### src/rtl/axi_arb_pkg.sv
// Shared FSM type and AXI3 encodings for the multi-master write-path arbiter.
package axi_arb_pkg;

  typedef enum logic [1:0] {
    IDLE = 2'd0,
    ADDR = 2'd1,
    DATA = 2'd2,
    RESP = 2'd3
  } state_e;

  localparam logic [1:0] FIXED  = 2'b00;
  localparam logic [1:0] INCR   = 2'b01;
  localparam logic [1:0] WRAP   = 2'b10;

  localparam logic [1:0] OKAY   = 2'b00;
  localparam logic [1:0] SLVERR = 2'b10;

endpackage

### src/rtl/rr_arbiter.sv
// Combinational round-robin pick: first requester strictly after ptr, wrapping modulo NUM_MST.
module rr_arbiter #(
  parameter int NUM_MST = 2
) (
  input  logic [NUM_MST-1:0]         req,
  input  logic [$clog2(NUM_MST)-1:0] ptr,
  output logic [NUM_MST-1:0]         gnt_oh,
  output logic [$clog2(NUM_MST)-1:0] gnt_idx,
  output logic                       gnt_vld
);

  localparam int GW = $clog2(NUM_MST);

  always_comb begin
    gnt_oh  = '0;
    gnt_idx = '0;
    gnt_vld = 1'b0;
    for (int k = 1; k <= NUM_MST; k++) begin
      if (!gnt_vld && req[(int'(ptr) + k) % NUM_MST]) begin
        gnt_vld                            = 1'b1;
        gnt_oh[(int'(ptr) + k) % NUM_MST]  = 1'b1;
        gnt_idx                            = GW'((int'(ptr) + k) % NUM_MST);
      end
    end
  end

endmodule

### src/rtl/axi_wr_arbiter.sv
// Shares one AXI3 write path among NUM_MST masters, one transaction at a time,
// with W/B locked to the AW winner until the write response completes.
module axi_wr_arbiter
  import axi_arb_pkg::*;
#(
  parameter int NUM_MST = 2,
  parameter int ID_W    = 4,
  parameter int ADDR_W  = 32,
  parameter int DATA_W  = 32,
  parameter int LEN_W   = 4
) (
  input  logic                              clk,
  input  logic                              rst,
  input  logic [NUM_MST-1:0]                m_awvalid,
  output logic [NUM_MST-1:0]                m_awready,
  input  logic [NUM_MST*ID_W-1:0]           m_awid,
  input  logic [NUM_MST*ADDR_W-1:0]         m_awaddr,
  input  logic [NUM_MST*LEN_W-1:0]          m_awlen,
  input  logic [NUM_MST*3-1:0]              m_awsize,
  input  logic [NUM_MST*2-1:0]              m_awburst,
  input  logic [NUM_MST-1:0]                m_wvalid,
  output logic [NUM_MST-1:0]                m_wready,
  input  logic [NUM_MST*DATA_W-1:0]         m_wdata,
  input  logic [NUM_MST*(DATA_W/8)-1:0]     m_wstrb,
  input  logic [NUM_MST-1:0]                m_wlast,
  output logic [NUM_MST-1:0]                m_bvalid,
  input  logic [NUM_MST-1:0]                m_bready,
  output logic [NUM_MST*ID_W-1:0]           m_bid,
  output logic [NUM_MST*2-1:0]              m_bresp,
  output logic                              s_awvalid,
  input  logic                              s_awready,
  output logic [ID_W-1:0]                   s_awid,
  output logic [ADDR_W-1:0]                 s_awaddr,
  output logic [LEN_W-1:0]                  s_awlen,
  output logic [2:0]                        s_awsize,
  output logic [1:0]                        s_awburst,
  output logic                              s_wvalid,
  input  logic                              s_wready,
  output logic [ID_W-1:0]                   s_wid,
  output logic [DATA_W-1:0]                 s_wdata,
  output logic [DATA_W/8-1:0]               s_wstrb,
  output logic                              s_wlast,
  input  logic                              s_bvalid,
  output logic                              s_bready,
  input  logic [ID_W-1:0]                   s_bid,
  input  logic [1:0]                        s_bresp,
  output logic [$clog2(NUM_MST)-1:0]        grant,
  output logic                              busy,
  output logic                              err_wlast,
  output logic                              err_bid
);

  localparam int GW = $clog2(NUM_MST);
  localparam int SW = DATA_W / 8;

  state_e               state;
  logic [GW-1:0]        ptr;
  logic [NUM_MST-1:0]   grant_oh;
  logic [LEN_W-1:0]     beat_cnt;
  logic [ID_W-1:0]      wid_q;
  logic [NUM_MST-1:0]   arb_oh;
  logic [GW-1:0]        arb_idx;
  logic                 arb_vld;
  logic                 aw_hs, w_hs, b_hs;
  int                   gi;

  rr_arbiter #(.NUM_MST(NUM_MST)) u_rr (
    .req     (m_awvalid),
    .ptr     (ptr),
    .gnt_oh  (arb_oh),
    .gnt_idx (arb_idx),
    .gnt_vld (arb_vld)
  );

  assign gi    = int'(grant);
  assign busy  = (state != IDLE);
  assign aw_hs = s_awvalid & s_awready;
  assign w_hs  = s_wvalid & s_wready;
  assign b_hs  = s_bvalid & s_bready;

  // Channel muxing: only the channel owned by the current state is routed; everything else idles at 0.
  always_comb begin
    s_awvalid = 1'b0;
    s_awid    = '0;
    s_awaddr  = '0;
    s_awlen   = '0;
    s_awsize  = '0;
    s_awburst = '0;
    s_wvalid  = 1'b0;
    s_wid     = '0;
    s_wdata   = '0;
    s_wstrb   = '0;
    s_wlast   = 1'b0;
    s_bready  = 1'b0;
    m_awready = '0;
    m_wready  = '0;
    m_bvalid  = '0;
    m_bid     = '0;
    m_bresp   = '0;
    case (state)
      ADDR: begin
        s_awvalid = m_awvalid[grant];
        s_awid    = m_awid[gi*ID_W +: ID_W];
        s_awaddr  = m_awaddr[gi*ADDR_W +: ADDR_W];
        s_awlen   = m_awlen[gi*LEN_W +: LEN_W];
        s_awsize  = m_awsize[gi*3 +: 3];
        s_awburst = m_awburst[gi*2 +: 2];
        m_awready = grant_oh & {NUM_MST{s_awready}};
      end
      DATA: begin
        s_wvalid = m_wvalid[grant];
        s_wid    = wid_q;
        s_wdata  = m_wdata[gi*DATA_W +: DATA_W];
        s_wstrb  = m_wstrb[gi*SW +: SW];
        s_wlast  = m_wlast[grant];
        m_wready = grant_oh & {NUM_MST{s_wready}};
      end
      RESP: begin
        s_bready = m_bready[grant];
        m_bvalid = grant_oh & {NUM_MST{s_bvalid}};
        m_bid    = {NUM_MST{s_bid}};
        m_bresp  = {NUM_MST{s_bresp}};
      end
      default: ;
    endcase
  end

  always_ff @(posedge clk or posedge rst) begin
    if (rst) begin
      state     <= IDLE;
      grant     <= '0;
      grant_oh  <= '0;
      ptr       <= GW'(NUM_MST - 1);
      beat_cnt  <= '0;
      err_wlast <= 1'b0;
      err_bid   <= 1'b0;
    end else begin
      err_wlast <= 1'b0;
      err_bid   <= 1'b0;
      case (state)
        IDLE: if (arb_vld) begin
          grant    <= arb_idx;
          grant_oh <= arb_oh;
          state    <= ADDR;
        end
        ADDR: if (aw_hs) begin
          beat_cnt <= s_awlen;
          state    <= DATA;
        end
        DATA: if (w_hs) begin
          // The burst always ends on wlast; a count disagreement is only reported.
          beat_cnt  <= beat_cnt - LEN_W'(1);
          err_wlast <= s_wlast ^ (beat_cnt == '0);
          if (s_wlast) state <= RESP;
        end
        RESP: if (b_hs) begin
          err_bid <= (s_bid != wid_q);
          ptr     <= grant;
          state   <= IDLE;
        end
        default: state <= IDLE;
      endcase
    end
  end

  always_ff @(posedge clk) begin
    if (aw_hs) wid_q <= s_awid;
  end

endmodule

### config.mk
export PLATFORM = ihp-sg13g2
export DESIGN_NAME = axi_wr_arbiter
export DESIGN_NICKNAME = d
export VERILOG_FILES = /design/src/rtl/axi_arb_pkg.sv /design/src/rtl/rr_arbiter.sv /design/src/rtl/axi_wr_arbiter.sv
export SDC_FILE = /design/constraint.sdc
export NUM_CORES = 1
export LEC_CHECK = 0
export ABC_AREA = 1
export BUFFER_PORTS_ARGS = -buffer_cell sg13g2_buf_2
export CORE_ASPECT_RATIO = 0.9
export CORE_MARGIN = 20
export CORE_UTILIZATION = 35
export CTS_BUF_LIST = sg13g2_buf_8 sg13g2_buf_16
export DETAILED_ROUTE_END_ITERATION = 8
export PLACE_DENSITY = 0.77
export SLEW_MARGIN = 20
export SYNTH_ARGS = -nofsm -noshare
export SYNTH_HDL_FRONTEND = slang
export SYNTH_SLANG_ARGS = --single-unit
### constraint.sdc
create_clock -name clk -period 1.2 [get_ports clk]
set_input_delay 0.24 -clock clk [delete_from_list [all_inputs] [get_ports clk]]
set_output_delay 0.24 -clock clk [all_outputs]
set_load 0.01 [all_outputs]
==> impl_results.md, run 1 <==
* Status: finished clean
* Comb pwr share at 75.6%
* Reg-to-reg setup timing slack at 120 ps
* Max VDD drop at 14.36 mV
* GP Congestion at 0.6761
* Placed cells at ~740
* Shortest period the worst path allows at 1192 ps
* Worst setup SP type: flop
* Pwr Density at 845.3 nW/um^2
* Hold path cells at 2
* Pre-antenna DRT Iters at 4
* CP required at 960 ps
* Clock Skews at a little under 3 ps
* Setup CP Type: flop to primary output
* DRT antenna net count at 0
* Max Cap Viol at 0
* Wire length per cell at 26.04 um
* CTS root buf: buf_8
* Share of cells above drive strength 1 at 48.55%
* Tap cells at 0
* Placed instance area at ~7000 sq um
* Crit share post-route at 99.33%
* Setup tns final at 0 ps
* Initial core utilization at 37.26%
* Sequential cell area at 740.3 sq um
* Ys Warns at 1
* Count of different cell masters after synthesis at 28
* Max clock buf depth at 2
* Num Clock Sinks at 15
* Reg-to-Reg Start: state[0]
* Worst R2R End: wid_q[3]
* Final instance area at 7510 sq um
* First-pass GRT wire length at 27370 um
* Reg clk slew, reported paths at 30 ps
* Non-filler cells, final at ~760
* Fill count at 651
* Internal Power at 0.003469 W
* Final HPWL DP at 17260 um
* Syn_area_per_cell at around 10 sq um
* Fmax at 839.0 MHz
* Antenna diodes at 0
* Drt total wl at 19740 um
* Syn-to-layout area delta at 77.26%
* Total net switching power at roughly 0.0029 W
* Max-fanout violation count at 0
* Rel. slew slack at 92.61%
* Row count at 26
* Fin. Hold Viols at 0
* Setup Viol. Count Final at 0
* Vias per Instance at 5.082
* H-tree Lvls at 2
* Latest clock arrival within the worst-skew pair at around 140 ps
* Footprint of the multi-input gates at between 2000 and 3000 sq um
* Final net count at 940
* Worst-path fanout max at 7
* Leak Pwr at approximately 300 nW
* Gate Count Post-Synth at 422
* Metal3 Use GR at about 18%
* Crit-path max cell delay at ~190 ps
* Grt ovf at 0
* DRT iter0 DRCs at between 200 and 250
* CP Data Arrival Time at between 900 and 1000 ps
* Sequential area share after synthesis at 17.34%
* CP max-delay cell: dfrbpq_2
* Flop pwr share at 17.1%
* Port Buffers at 291
* Die height at approximately 140 um
* GRT Metal2 Usage at between 20% and 30%
* CP most frequent cell: buf_2
* Initial antenna violation count at 0
* Syn Std Cell Area at 4237 sq um
* Yosys reg bits at 15
* CP cell instances: buf_2 -> nor2_2 -> buf_2 -> inv_4 -> buf_1 -> nor2_1 -> buf_2
* WHS Endpoint: err_wlast
* Vias in the first global route at 3736
* GR Util All Layers at 11.09%
* GR peak layer: Metal2
* Worst hold path class: input pin to flop
* Die X at 156.0 um
* Metal4 usage in global routing at 0.2385%
* CTS tree: built
* Drt drc at 0
* Worst Tran Pin Value at 185.3 ps
* Count of pins over their slew limit at 0
* HP Start: s_wready
* Detailed-route via count at 3852
* Total power at 0.006348 W
* Ports at 292
* RSZ-0062 raised after global routing: true
* Pin count of the biggest net entering global routing at 9
* Sw Share at between 40 and 50%
* CTS buffer count at 5
* Core Footprint at 11370 sq um
* Clk network pwr share at under 10%
* Crit end category: primary output
* CTS Hold Bufs at 0
* Reg2Reg Depth at 9
* Die ar. at 22520 sq um
-- flip-flops by register name (all words and copies together) (netlist names) --
name       flops
state          2
beat_cnt       4
err_bid        1
grant_oh       1
wid_q          4
err_wlast      1
ptr            1
grant          1
-- logic make-up after synthesis --
family / synth area share, %
xor+xnor: 2.398
buf+inv: 24.37
compound gates: 37.00
flops: 17.34
simple gates: 18.72
other cells: 0.1713
-- worst max-delay path by stage --
stage,startpoint,endpoint,slack [ps]
detailed placement,state[0],s_awaddr[0],-80
global placement,state[0],wid_q[2],80
CTS,state[0],s_awaddr[0],-20
global route,state[0],s_awaddr[10],-60
floorplan,grant,s_awaddr[10],160
finish,state[0],s_wid[1],8
-- placed cells by master (no fill, tap or decap), drive strengths merged --
master and count:
xnor2 1, dfrbpq 15, nand2 43, nand3 11, nor2b 7, a21oi 85, tiehi 4, o21ai 86
inv 102, and2 1, nor3 7, nand2b 7, xor2 6, nor4 1, nor2 13, nand3b 1
buf 367, and3 1
-- cell usage after synthesis --
cell type,n,share of area [%]
a21oi_1,82,18
buf_8,5,2.8
inv_8,1,0.43
inv_2,3,0.51
nor4_1,1,0.26
nor2b_1,7,1.5
o21ai_1,86,18
buf_1,6,1.0
nor2_1,9,1.5
buf_4,8,2.7
xnor2_1,1,0.34
inv_4,1,0.26
xor2_1,6,2.1
nand3b_1,1,0.30
nor2_2,4,1.0
nand2b_1,7,1.5
buf_16,1,1.1
a21oi_2,3,1.0
nor3_1,7,1.5
inv_1,96,12
and3_1,1,0.30
tiehi,1,0.17
nand3_1,11,2.4
nand2_2,10,2.6
nand2_1,33,5.7
dfrbpq_1,15,17
and2_1,1,0.21
buf_2,15,3.2
-- worst max-delay path: cells and delay by family (launching register included) --
kind,cells,cell delay (ps)
buffers and inverters,5,450
DFF,1,190
and+or+nand+nor,2,150
-- power by group through the flow --
stage                     Clock (W)  Combinational (W)  Sequential (W)
after floorplan                   0            0.00252         0.00107
after global placement            0            0.00407         0.00108
final                      0.000464            0.00480         0.00108
after CTS                  0.000472            0.00440         0.00108
after global routing       0.000492            0.00518         0.00110
after detailed placement          0            0.00418         0.00109
-- what timing repair did --
item	4_1_cts	5_1_grt
pin swaps	2	4
gates resized for setup	18	35
setup buffers	6	8
setup endpoints to repair	77	80
-- layout make-up --
| cell class | count | area share, % |
|---|---|---|
| Clock buffer | 5 | 1.570 |
| Clock inverter | 1 | 0.07248 |
| Inverter | 101 | 7.683 |
| Multi-Input combinational cell | 270 | 33.61 |
| Sequential cell | 15 | 9.857 |
| Tie cell | 4 | 0.3866 |
| Timing Repair Buffer | 362 | 46.82 |
-- through the flow --
step                      util, %  hold slack (ps)  worst slack (ps)
after global placement      61.35            283.7             77.82
after global routing        66.05            288.1            -59.02
after detailed placement    61.41            291.4            -77.35
final                       66.05            289.4             8.038
after floorplan                 -            265.7             157.2
after CTS                   63.69            283.4            -20.35
-- routing by layer --
| layer | vias to the layer above | wire [um] |
|---|---|---|
| Metal5 | - | 3 |
| Metal1 | 2013 | - |
| Metal2 | 1744 | 10500 |
| Metal3 | 93 | 8793 |
| Metal4 | 2 | 438 |
Power figures use the tool's default switching activity.
==> run 2, diff against run 1 <==
--- a/config.mk
+++ b/config.mk
@@ -6,13 +6,12 @@
 export NUM_CORES = 1
 export LEC_CHECK = 0
 export ABC_AREA = 1
-export BUFFER_PORTS_ARGS = -buffer_cell sg13g2_buf_2
 export CORE_ASPECT_RATIO = 0.9
 export CORE_MARGIN = 20
 export CORE_UTILIZATION = 35
 export CTS_BUF_LIST = sg13g2_buf_8 sg13g2_buf_16
 export DETAILED_ROUTE_END_ITERATION = 8
-export PLACE_DENSITY = 0.77
+export DONT_BUFFER_PORTS = 1
 export SLEW_MARGIN = 20
 export SYNTH_ARGS = -nofsm -noshare
 export SYNTH_HDL_FRONTEND = slang
==> run 2 against run 1 <==
- combinational power is 20% lower
- count of clock-buffer cells in the layout is the same
- clock skew decreased by 0.67 ps
- via count down 21%
- first-iteration DRC count shrank 4.2%
- largest cell class is now multi-input gates
==> impl_results.md, run 2 (synthesis results as in run 1) <==
* Status: finished clean
* Placement Setup Slack at -6.054 ps (+71.30 ps)
* CTS tree: built
* Share of cells above drive strength 1 at 27.58% (-21 points)
* Shortest period the worst path allows at 1162 ps (-30.23 ps)
* Worst Tran Pin Value at 251.2 ps (+65.86 ps)
* WL Metal2 at 7791 um (-26%)
* Crit share post-route at 96.81% (-2.5 points)
* DR WL Metal3 at 8050 um (-8.4%)
* Max Cap Viol at 0 (unchanged)
* Crit end category: primary output
* Final net count at 657 (-30%)
* GR Util All Layers at 9.157% (-1.9 points)
* Ports at 292 (unchanged)
* Worst setup SP type: flop
* Leak Pwr at 426.3 nW (+42%)
* First-pass GRT wire length at 22210 um (-19%)
* Internal Power at 0.002654 W (-23%)
* Die height at 144.4 um (unchanged)
* Drt total wl at 16780 um (-15%)
* Setup tns final at 0 ps (unchanged)
* DRT antenna net count at 0 (unchanged)
* Reg-to-Reg Start: grant
* Core Footprint at 11370 sq um (unchanged)
* Reg-to-reg setup timing slack at 100 ps (-20 ps)
* Port Buffers at 0 (-100%)
* Max clock buf depth at 2 (unchanged)
* Die X at 156.0 um (unchanged)
* Reg clk slew, reported paths at 20 ps (about the same)
* CTS Hold Bufs at 0 (unchanged)
* CP most frequent cell: buf_8
* Vias per Instance at 6.368 (+25%)
* DRT iter0 DRCs at 226 (-4.2%)
* Reg2Reg Depth at 8 (-1)
* Count of pins over their slew limit at 0 (unchanged)
* CTS buffer count at 5 (unchanged)
* Setup CP Type: flop to primary output
* Fill count at 715 (+9.8%)
* Row count at 26 (unchanged)
* Latest clock arrival within the worst-skew pair at 140 ps (about the same)
* Initial core utilization at 37.26% (unchanged)
* Max VDD drop at 16.05 mV (+12%)
* Crit-path max cell delay at 200 ps (about the same)
* Most common cell after layout, fill and taps aside: inv_1
* Worst-path fanout max at 8 (+1)
* Clk network pwr share at 8.5% (+1.2 points)
* Grt ovf at 0 (unchanged)
* Rel. slew slack at 89.98% (-2.6 points)
* Vias in the first global route at 2766 (-26%)
* Hold path cells at 1 (-1)
* Fmax at 860.8 MHz (+2.6%)
* CP Data Arrival Time at 920 ps (-30 ps)
* Die ar. at 22520 sq um (unchanged)
* Tap cells at 0 (unchanged)
* RSZ-0062 raised after global routing: true
* Final HPWL DP at 14560 um (-16%)
* Commonest non-fill, non-tap cells in the layout: inv_1 (96), o21ai_1 (86), a21oi_2 (48), a21oi_1 (37), buf_2 (35)
* CP required at 960 ps (about the same)
* Worst hold path class: input pin to flop
* Pwr Density at 1071 nW/um^2 (+27%)
* Comb pwr share at 71.5% (-4.1 points)
* CTS root buf: buf_8
* Antenna diodes at 0 (unchanged)
* Syn-to-layout area delta at 18.50%
* Pre-antenna DRT Iters at 4 (unchanged)
* Clock Skews at 2.233 ps (-0.6679 ps)
* Num Clock Sinks at 15 (unchanged)
* Wire length per cell at 35.32 um (+36%)
* WHS Endpoint: err_wlast
* Wire length on Metal4 at 909 um (+110%)
* Initial antenna violation count at 0 (unchanged)
* Pin count of the biggest net entering global routing at 9 (unchanged)
* Max-fanout violation count at 0 (unchanged)
* HP Start: s_wready
* DR top layer: Metal5
* Sw Share at 50.62% (+5.3 points)
* Detailed-route via count at 3025 (-21%)
* Fin. Hold Viols at 0 (unchanged)
* CP max-delay cell: dfrbpq_1
* GP Congestion at 0.7402 (+9.5%)
* Slack of the critical path at 38.27 ps (+30.23 ps)
* H-tree Lvls at 2 (unchanged)
* Total power at 0.005376 W (-15%)
* Flop pwr share at 20.0% (+2.9 points)
* Setup Viol. Count Final at 0 (unchanged)
* Total net switching power at 0.002722 W (-5.5%)
* Biggest regs: beat_cnt: 4 flops, wid_q: 4 flops, state: 2 flops
* Worst R2R End: beat_cnt[2]
* Drt drc at 0 (unchanged)
* CP cell instances: inv_2 -> nor2_2 -> buf_8 -> buf_8 -> o21ai_1 -> a21oi_1
-- run 2: changes by cell type in the layout (fill, tap and decap cells not counted), sizes merged --
cell	previous run	this run
buf	367	84
-- run 2: repair_timing --
item	4_1_cts	5_1_grt
pin swaps	1	3
hold endpoints to repair	0	0
resized for setup	43	52
setup endpoints to repair	66	76
setup buffers	2	5
-- run 2: layer usage --
layer,track usage (%),vias up
Metal5,0,-
Metal1,-,1451
Metal3,15.38,150
Metal2,21.46,1422
Metal4,0.4173,2
-- run 2: final cells by class --
class | instances | area (sq um) | area share [%]
tie cells | 4 | 29.03 | 0.5782
clock inverters | 1 | 5.443 | 0.1084
multi-input cells | 270 | 2722 | 54.21
clock buffers | 5 | 117.9 | 2.349
repair buffers | 79 | 832.8 | 16.59
inverters | 101 | 575.2 | 11.46
flip-flops and latches | 15 | 738.5 | 14.71
-- run 2: power by group through the flow --
stage	clock, W	combinational, W	sequential, W
6_report	0.000456	0.00385	0.00107
5_1_grt	0.000482	0.00417	0.00109
4_1_cts	0.000461	0.00348	0.00108
3_5_place_dp	0	0.00324	0.00108
3_3_place_gp	0	0.00315	0.00107
2_1_floorplan	0	0.00252	0.00107
-- run 2: through the flow --
stage | cell area, sq um | util [%] | cells | hold WS, ps
3_5_place_dp | 4440 | 39.05 | 463 | 280.0
5_1_grt | 5020 | 44.16 | 475 | 193.0
2_1_floorplan | 4258 | - | 425 | 265.7
4_1_cts | 4750 | 41.78 | 471 | 199.2
6_report | 5020 | 44.16 | 475 | 200.4
3_3_place_gp | 4425 | 38.92 | 461 | 283.4
-- run 2: how the worst max path moves through the flow --
stage,start,end,slack [ps],depth (start not counted)
4_1_cts,grant,s_wdata[24],4,5
6_report,state[1],s_wdata[24],40,6
3_3_place_gp,state[0],wid_q[3],70,8
5_1_grt,grant,s_wdata[27],-20,5
2_1_floorplan,grant,s_awaddr[10],160,7
3_5_place_dp,state[0],s_awaddr[12],-6,7
-- run 2: worst max-delay path, delay by kind of cell (launching register included) --
family,cells,cell delay [ps]
and+or+nand+nor,1,130
AOI/OAI and AO/OA,2,200
DFF,1,200
buffers and inverters,3,250
==> run 3, diff against run 2 <==
--- a/config.mk
+++ b/config.mk
@@ -7,7 +7,6 @@
 export LEC_CHECK = 0
 export ABC_AREA = 1
 export CORE_ASPECT_RATIO = 0.9
-export CORE_MARGIN = 20
 export CORE_UTILIZATION = 35
 export CTS_BUF_LIST = sg13g2_buf_8 sg13g2_buf_16
 export DETAILED_ROUTE_END_ITERATION = 8
==> run 3 against run 2 <==
- fmax decreased by 1.2%
- total power decreased by 4.8%
- global-route usage decreased by 0.35 points
- first-iteration DRC count shrank 4.9%
- register-to-register slack improved by 50 ps
- worst setup slack worse by 14 ps
- largest cell class unchanged
- highest routed layer unchanged
==> impl_results.md, run 3 (synthesis results as in run 1) <==
* Max Cap Viol at 0 (unchanged)
* Initial antenna violation count at 0 (unchanged)
* Shortest period the worst path allows at 1176 ps (+14.49 ps)
* WHS Endpoint: err_wlast
* CTS root buf: buf_8
* Setup Viol. Count Final at 0 (unchanged)
* Total power at 0.005116 W (-4.8%)
* Internal Power at 0.002517 W (-5.2%)
* Sw Share at 50.80% (+0.18 points)
* Initial core utilization at 35.88% (-1.4 points)
* CP most frequent cell: buf_8
* Max clock buf depth at 2 (unchanged)
* Crit-path max cell delay at 210 ps (about the same)
* Total net switching power at 0.002599 W (-4.5%)
* Final net count at 649 (-1.2%)
* First-pass GRT wire length at 20670 um (-6.9%)
* Setup CP Type: flop to primary output
* Die ar. at 21040 sq um (-6.6%)
* Clock Skews at 4.474 ps (+2.241 ps)
* Pwr Density at 1060 nW/um^2 (-1.0%)
* WP buf/inv at 4 (+1)
* Drt total wl at 15310 um (-8.7%)
* Latest clock arrival within the worst-skew pair at 140 ps (about the same)
* Rel. slew slack at 91.43% (+1.5 points)
* Vias per Instance at 6.306 (-0.98%)
* Num Clock Sinks at 15 (unchanged)
* Worst hold path class: input pin to flop
* Clk network pwr share at 9.1% (+0.6 points)
* Leak Pwr at 463.0 nW (+8.6%)
* Pin count of the biggest net entering global routing at 9 (unchanged)
* Reg clk slew, reported paths at 30 ps (about the same)
* Grt ovf at 0 (unchanged)
* Placed cells at 454 (-1.9%)
* Drt drc at 0 (unchanged)
* Comb pwr share at 69.6% (-1.9 points)
* Crit end category: primary output
* Most common cell after layout, fill and taps aside: inv_1
* Vias in the first global route at 2794 (+1.0%)
* RSZ-0062 raised after global routing: true
* Worst Hold Slack at 196.5 ps (-3.876 ps)
* Port Buffers at 0 (unchanged)
* Hold path cells at 1 (unchanged)
* Fill count at 764 (+6.9%)
* DRT iter0 DRCs at 215 (-4.9%)
* Setup tns final at 0 ps (unchanged)
* Worst R2R End: wid_q[1]
* Biggest regs: beat_cnt: 4 flops, wid_q: 4 flops, state: 2 flops
* Die height at 139.4 um (-3.5%)
* HP Start: s_wready
* Count of pins over their slew limit at 0 (unchanged)
* Tap cells at 0 (unchanged)
* Antenna diodes at 0 (unchanged)
* Fmax at 850.2 MHz (-1.2%)
* Commonest non-fill, non-tap cells in the layout: inv_1 (97), o21ai_1 (86), a21oi_1 (47), a21oi_2 (38), buf_2 (34)
* CP max-delay cell: dfrbpq_2
* Max-fanout violation count at 0 (unchanged)
* Non-filler cells, final at 467 (-1.7%)
* Crit share post-route at 98.02% (+1.2 points)
* Reg-to-reg setup timing slack at 150 ps (+50 ps)
* CTS buffer count at 5 (unchanged)
* Core Footprint at 11810 sq um (+3.8%)
* CP required at 960 ps (about the same)
* Reg2Reg Depth at 9 (+1)
* Share of cells above drive strength 1 at 23.34% (-4.2 points)
* Fin. Hold Viols at 0 (unchanged)
* Final core occ at 40.88% (-3.3 points)
* Final HPWL DP at 13010 um (-11%)
* GR Util All Layers at 8.803% (-0.35 points)
* GP Congestion at 0.7370 (-0.43%)
* Worst Tran Pin Value at 214.8 ps (-36.36 ps)
* Reg-to-Reg Start: state[0]
* Flop pwr share at 21.3% (+1.3 points)
* Detailed-route via count at 2945 (-2.6%)
* Max VDD drop at 16.18 mV (+0.81%)
* CP Data Arrival Time at 940 ps (+20 ps)
* Worst setup SP type: flop
* CP top delay family: buffers and inverters
* Pre-antenna DRT Iters at 4 (unchanged)
* Die X at 151.0 um (-3.2%)
* CP cell instances: inv_8 -> buf_8 -> buf_8 -> buf_2 -> o21ai_1 -> a21oi_1
* Ports at 292 (unchanged)
* Syn-to-layout area delta at 13.92%
* DRT antenna net count at 0 (unchanged)
* Row count at 27 (+3.8%)
* CTS Hold Bufs at 0 (unchanged)
* Worst-path fanout max at 8 (unchanged)
* CTS tree: built
* H-tree Lvls at 2 (unchanged)
* Wire length per cell at 32.79 um (-7.2%)
* Status: finished clean
run 3: changes by cell type in the layout (fill, tap and decap cells not counted), moves of 2 or more:
| cell | before | now |
|---|---|---|
| a21oi_1 | 37 | 47 |
| a21oi_2 | 48 | 38 |
| buf_4 | 9 | 1 |
| nor2_1 | 6 | 9 |
| nor2_2 | 7 | 4 |
| buf_1 | 27 | 29 |
run 3: layout make-up:
class,instances,area [sq um],share of cell area [%]
repair buffers,71,698.5,14.47
tie cells,4,29.03,0.6015
clock buffers,5,117.9,2.444
multi-input cells,270,2662,55.15
flip-flops and latches,15,740.3,15.34
clock inverters,1,5.443,0.1128
inverters,101,573.4,11.88
run 3: how the worst max path moves through the flow:
| stage | startpoint | endpoint | slack [ps] | depth (start not counted) |
|---|---|---|---|---|
| after floorplan | grant | s_awaddr[10] | 160 | 7 |
| after detailed placement | state[0] | s_awlen[3] | 30 | 6 |
| final | grant | s_wdata[30] | 20 | 6 |
| after global placement | state[0] | s_awlen[3] | 70 | 6 |
| after global routing | state[0] | s_awsize[0] | -40 | 6 |
| after CTS | state[0] | s_awlen[1] | 1 | 6 |
run 3: through the flow:
step | instance area, sq um | setup WS, ps
after global placement | 4387 | 74.54
after global routing | 4826 | -36.18
after floorplan | 4258 | 157.2
after CTS | 4580 | 1.224
after detailed placement | 4387 | 32.66
final | 4826 | 23.78
run 3: power by group through the flow:
stage	combinational (W)	sequential [W]	clock (W)
after floorplan	0.00252	0.00107	0
after global placement	0.00311	0.00108	0
after global routing	0.00392	0.00111	0.000495
after CTS	0.00326	0.00109	0.000470
after detailed placement	0.00317	0.00109	0
final	0.00356	0.00109	0.000464
run 3: what timing repair did:
action                                 CTS  global route
endpoints found under the hold margin    0             0
setup buffers                            3             4
gates resized for setup                 14            51
pin swaps                                2             4
setup endpoints to repair               52            96
run 3: layer usage:
layer,wire length [um],up-vias,track usage (%)
Metal1,-,1427,-
Metal2,7035,1375,20.23
Metal3,7420,141,15.23
Metal4,840,2,0.1915
Metal5,16,-,0
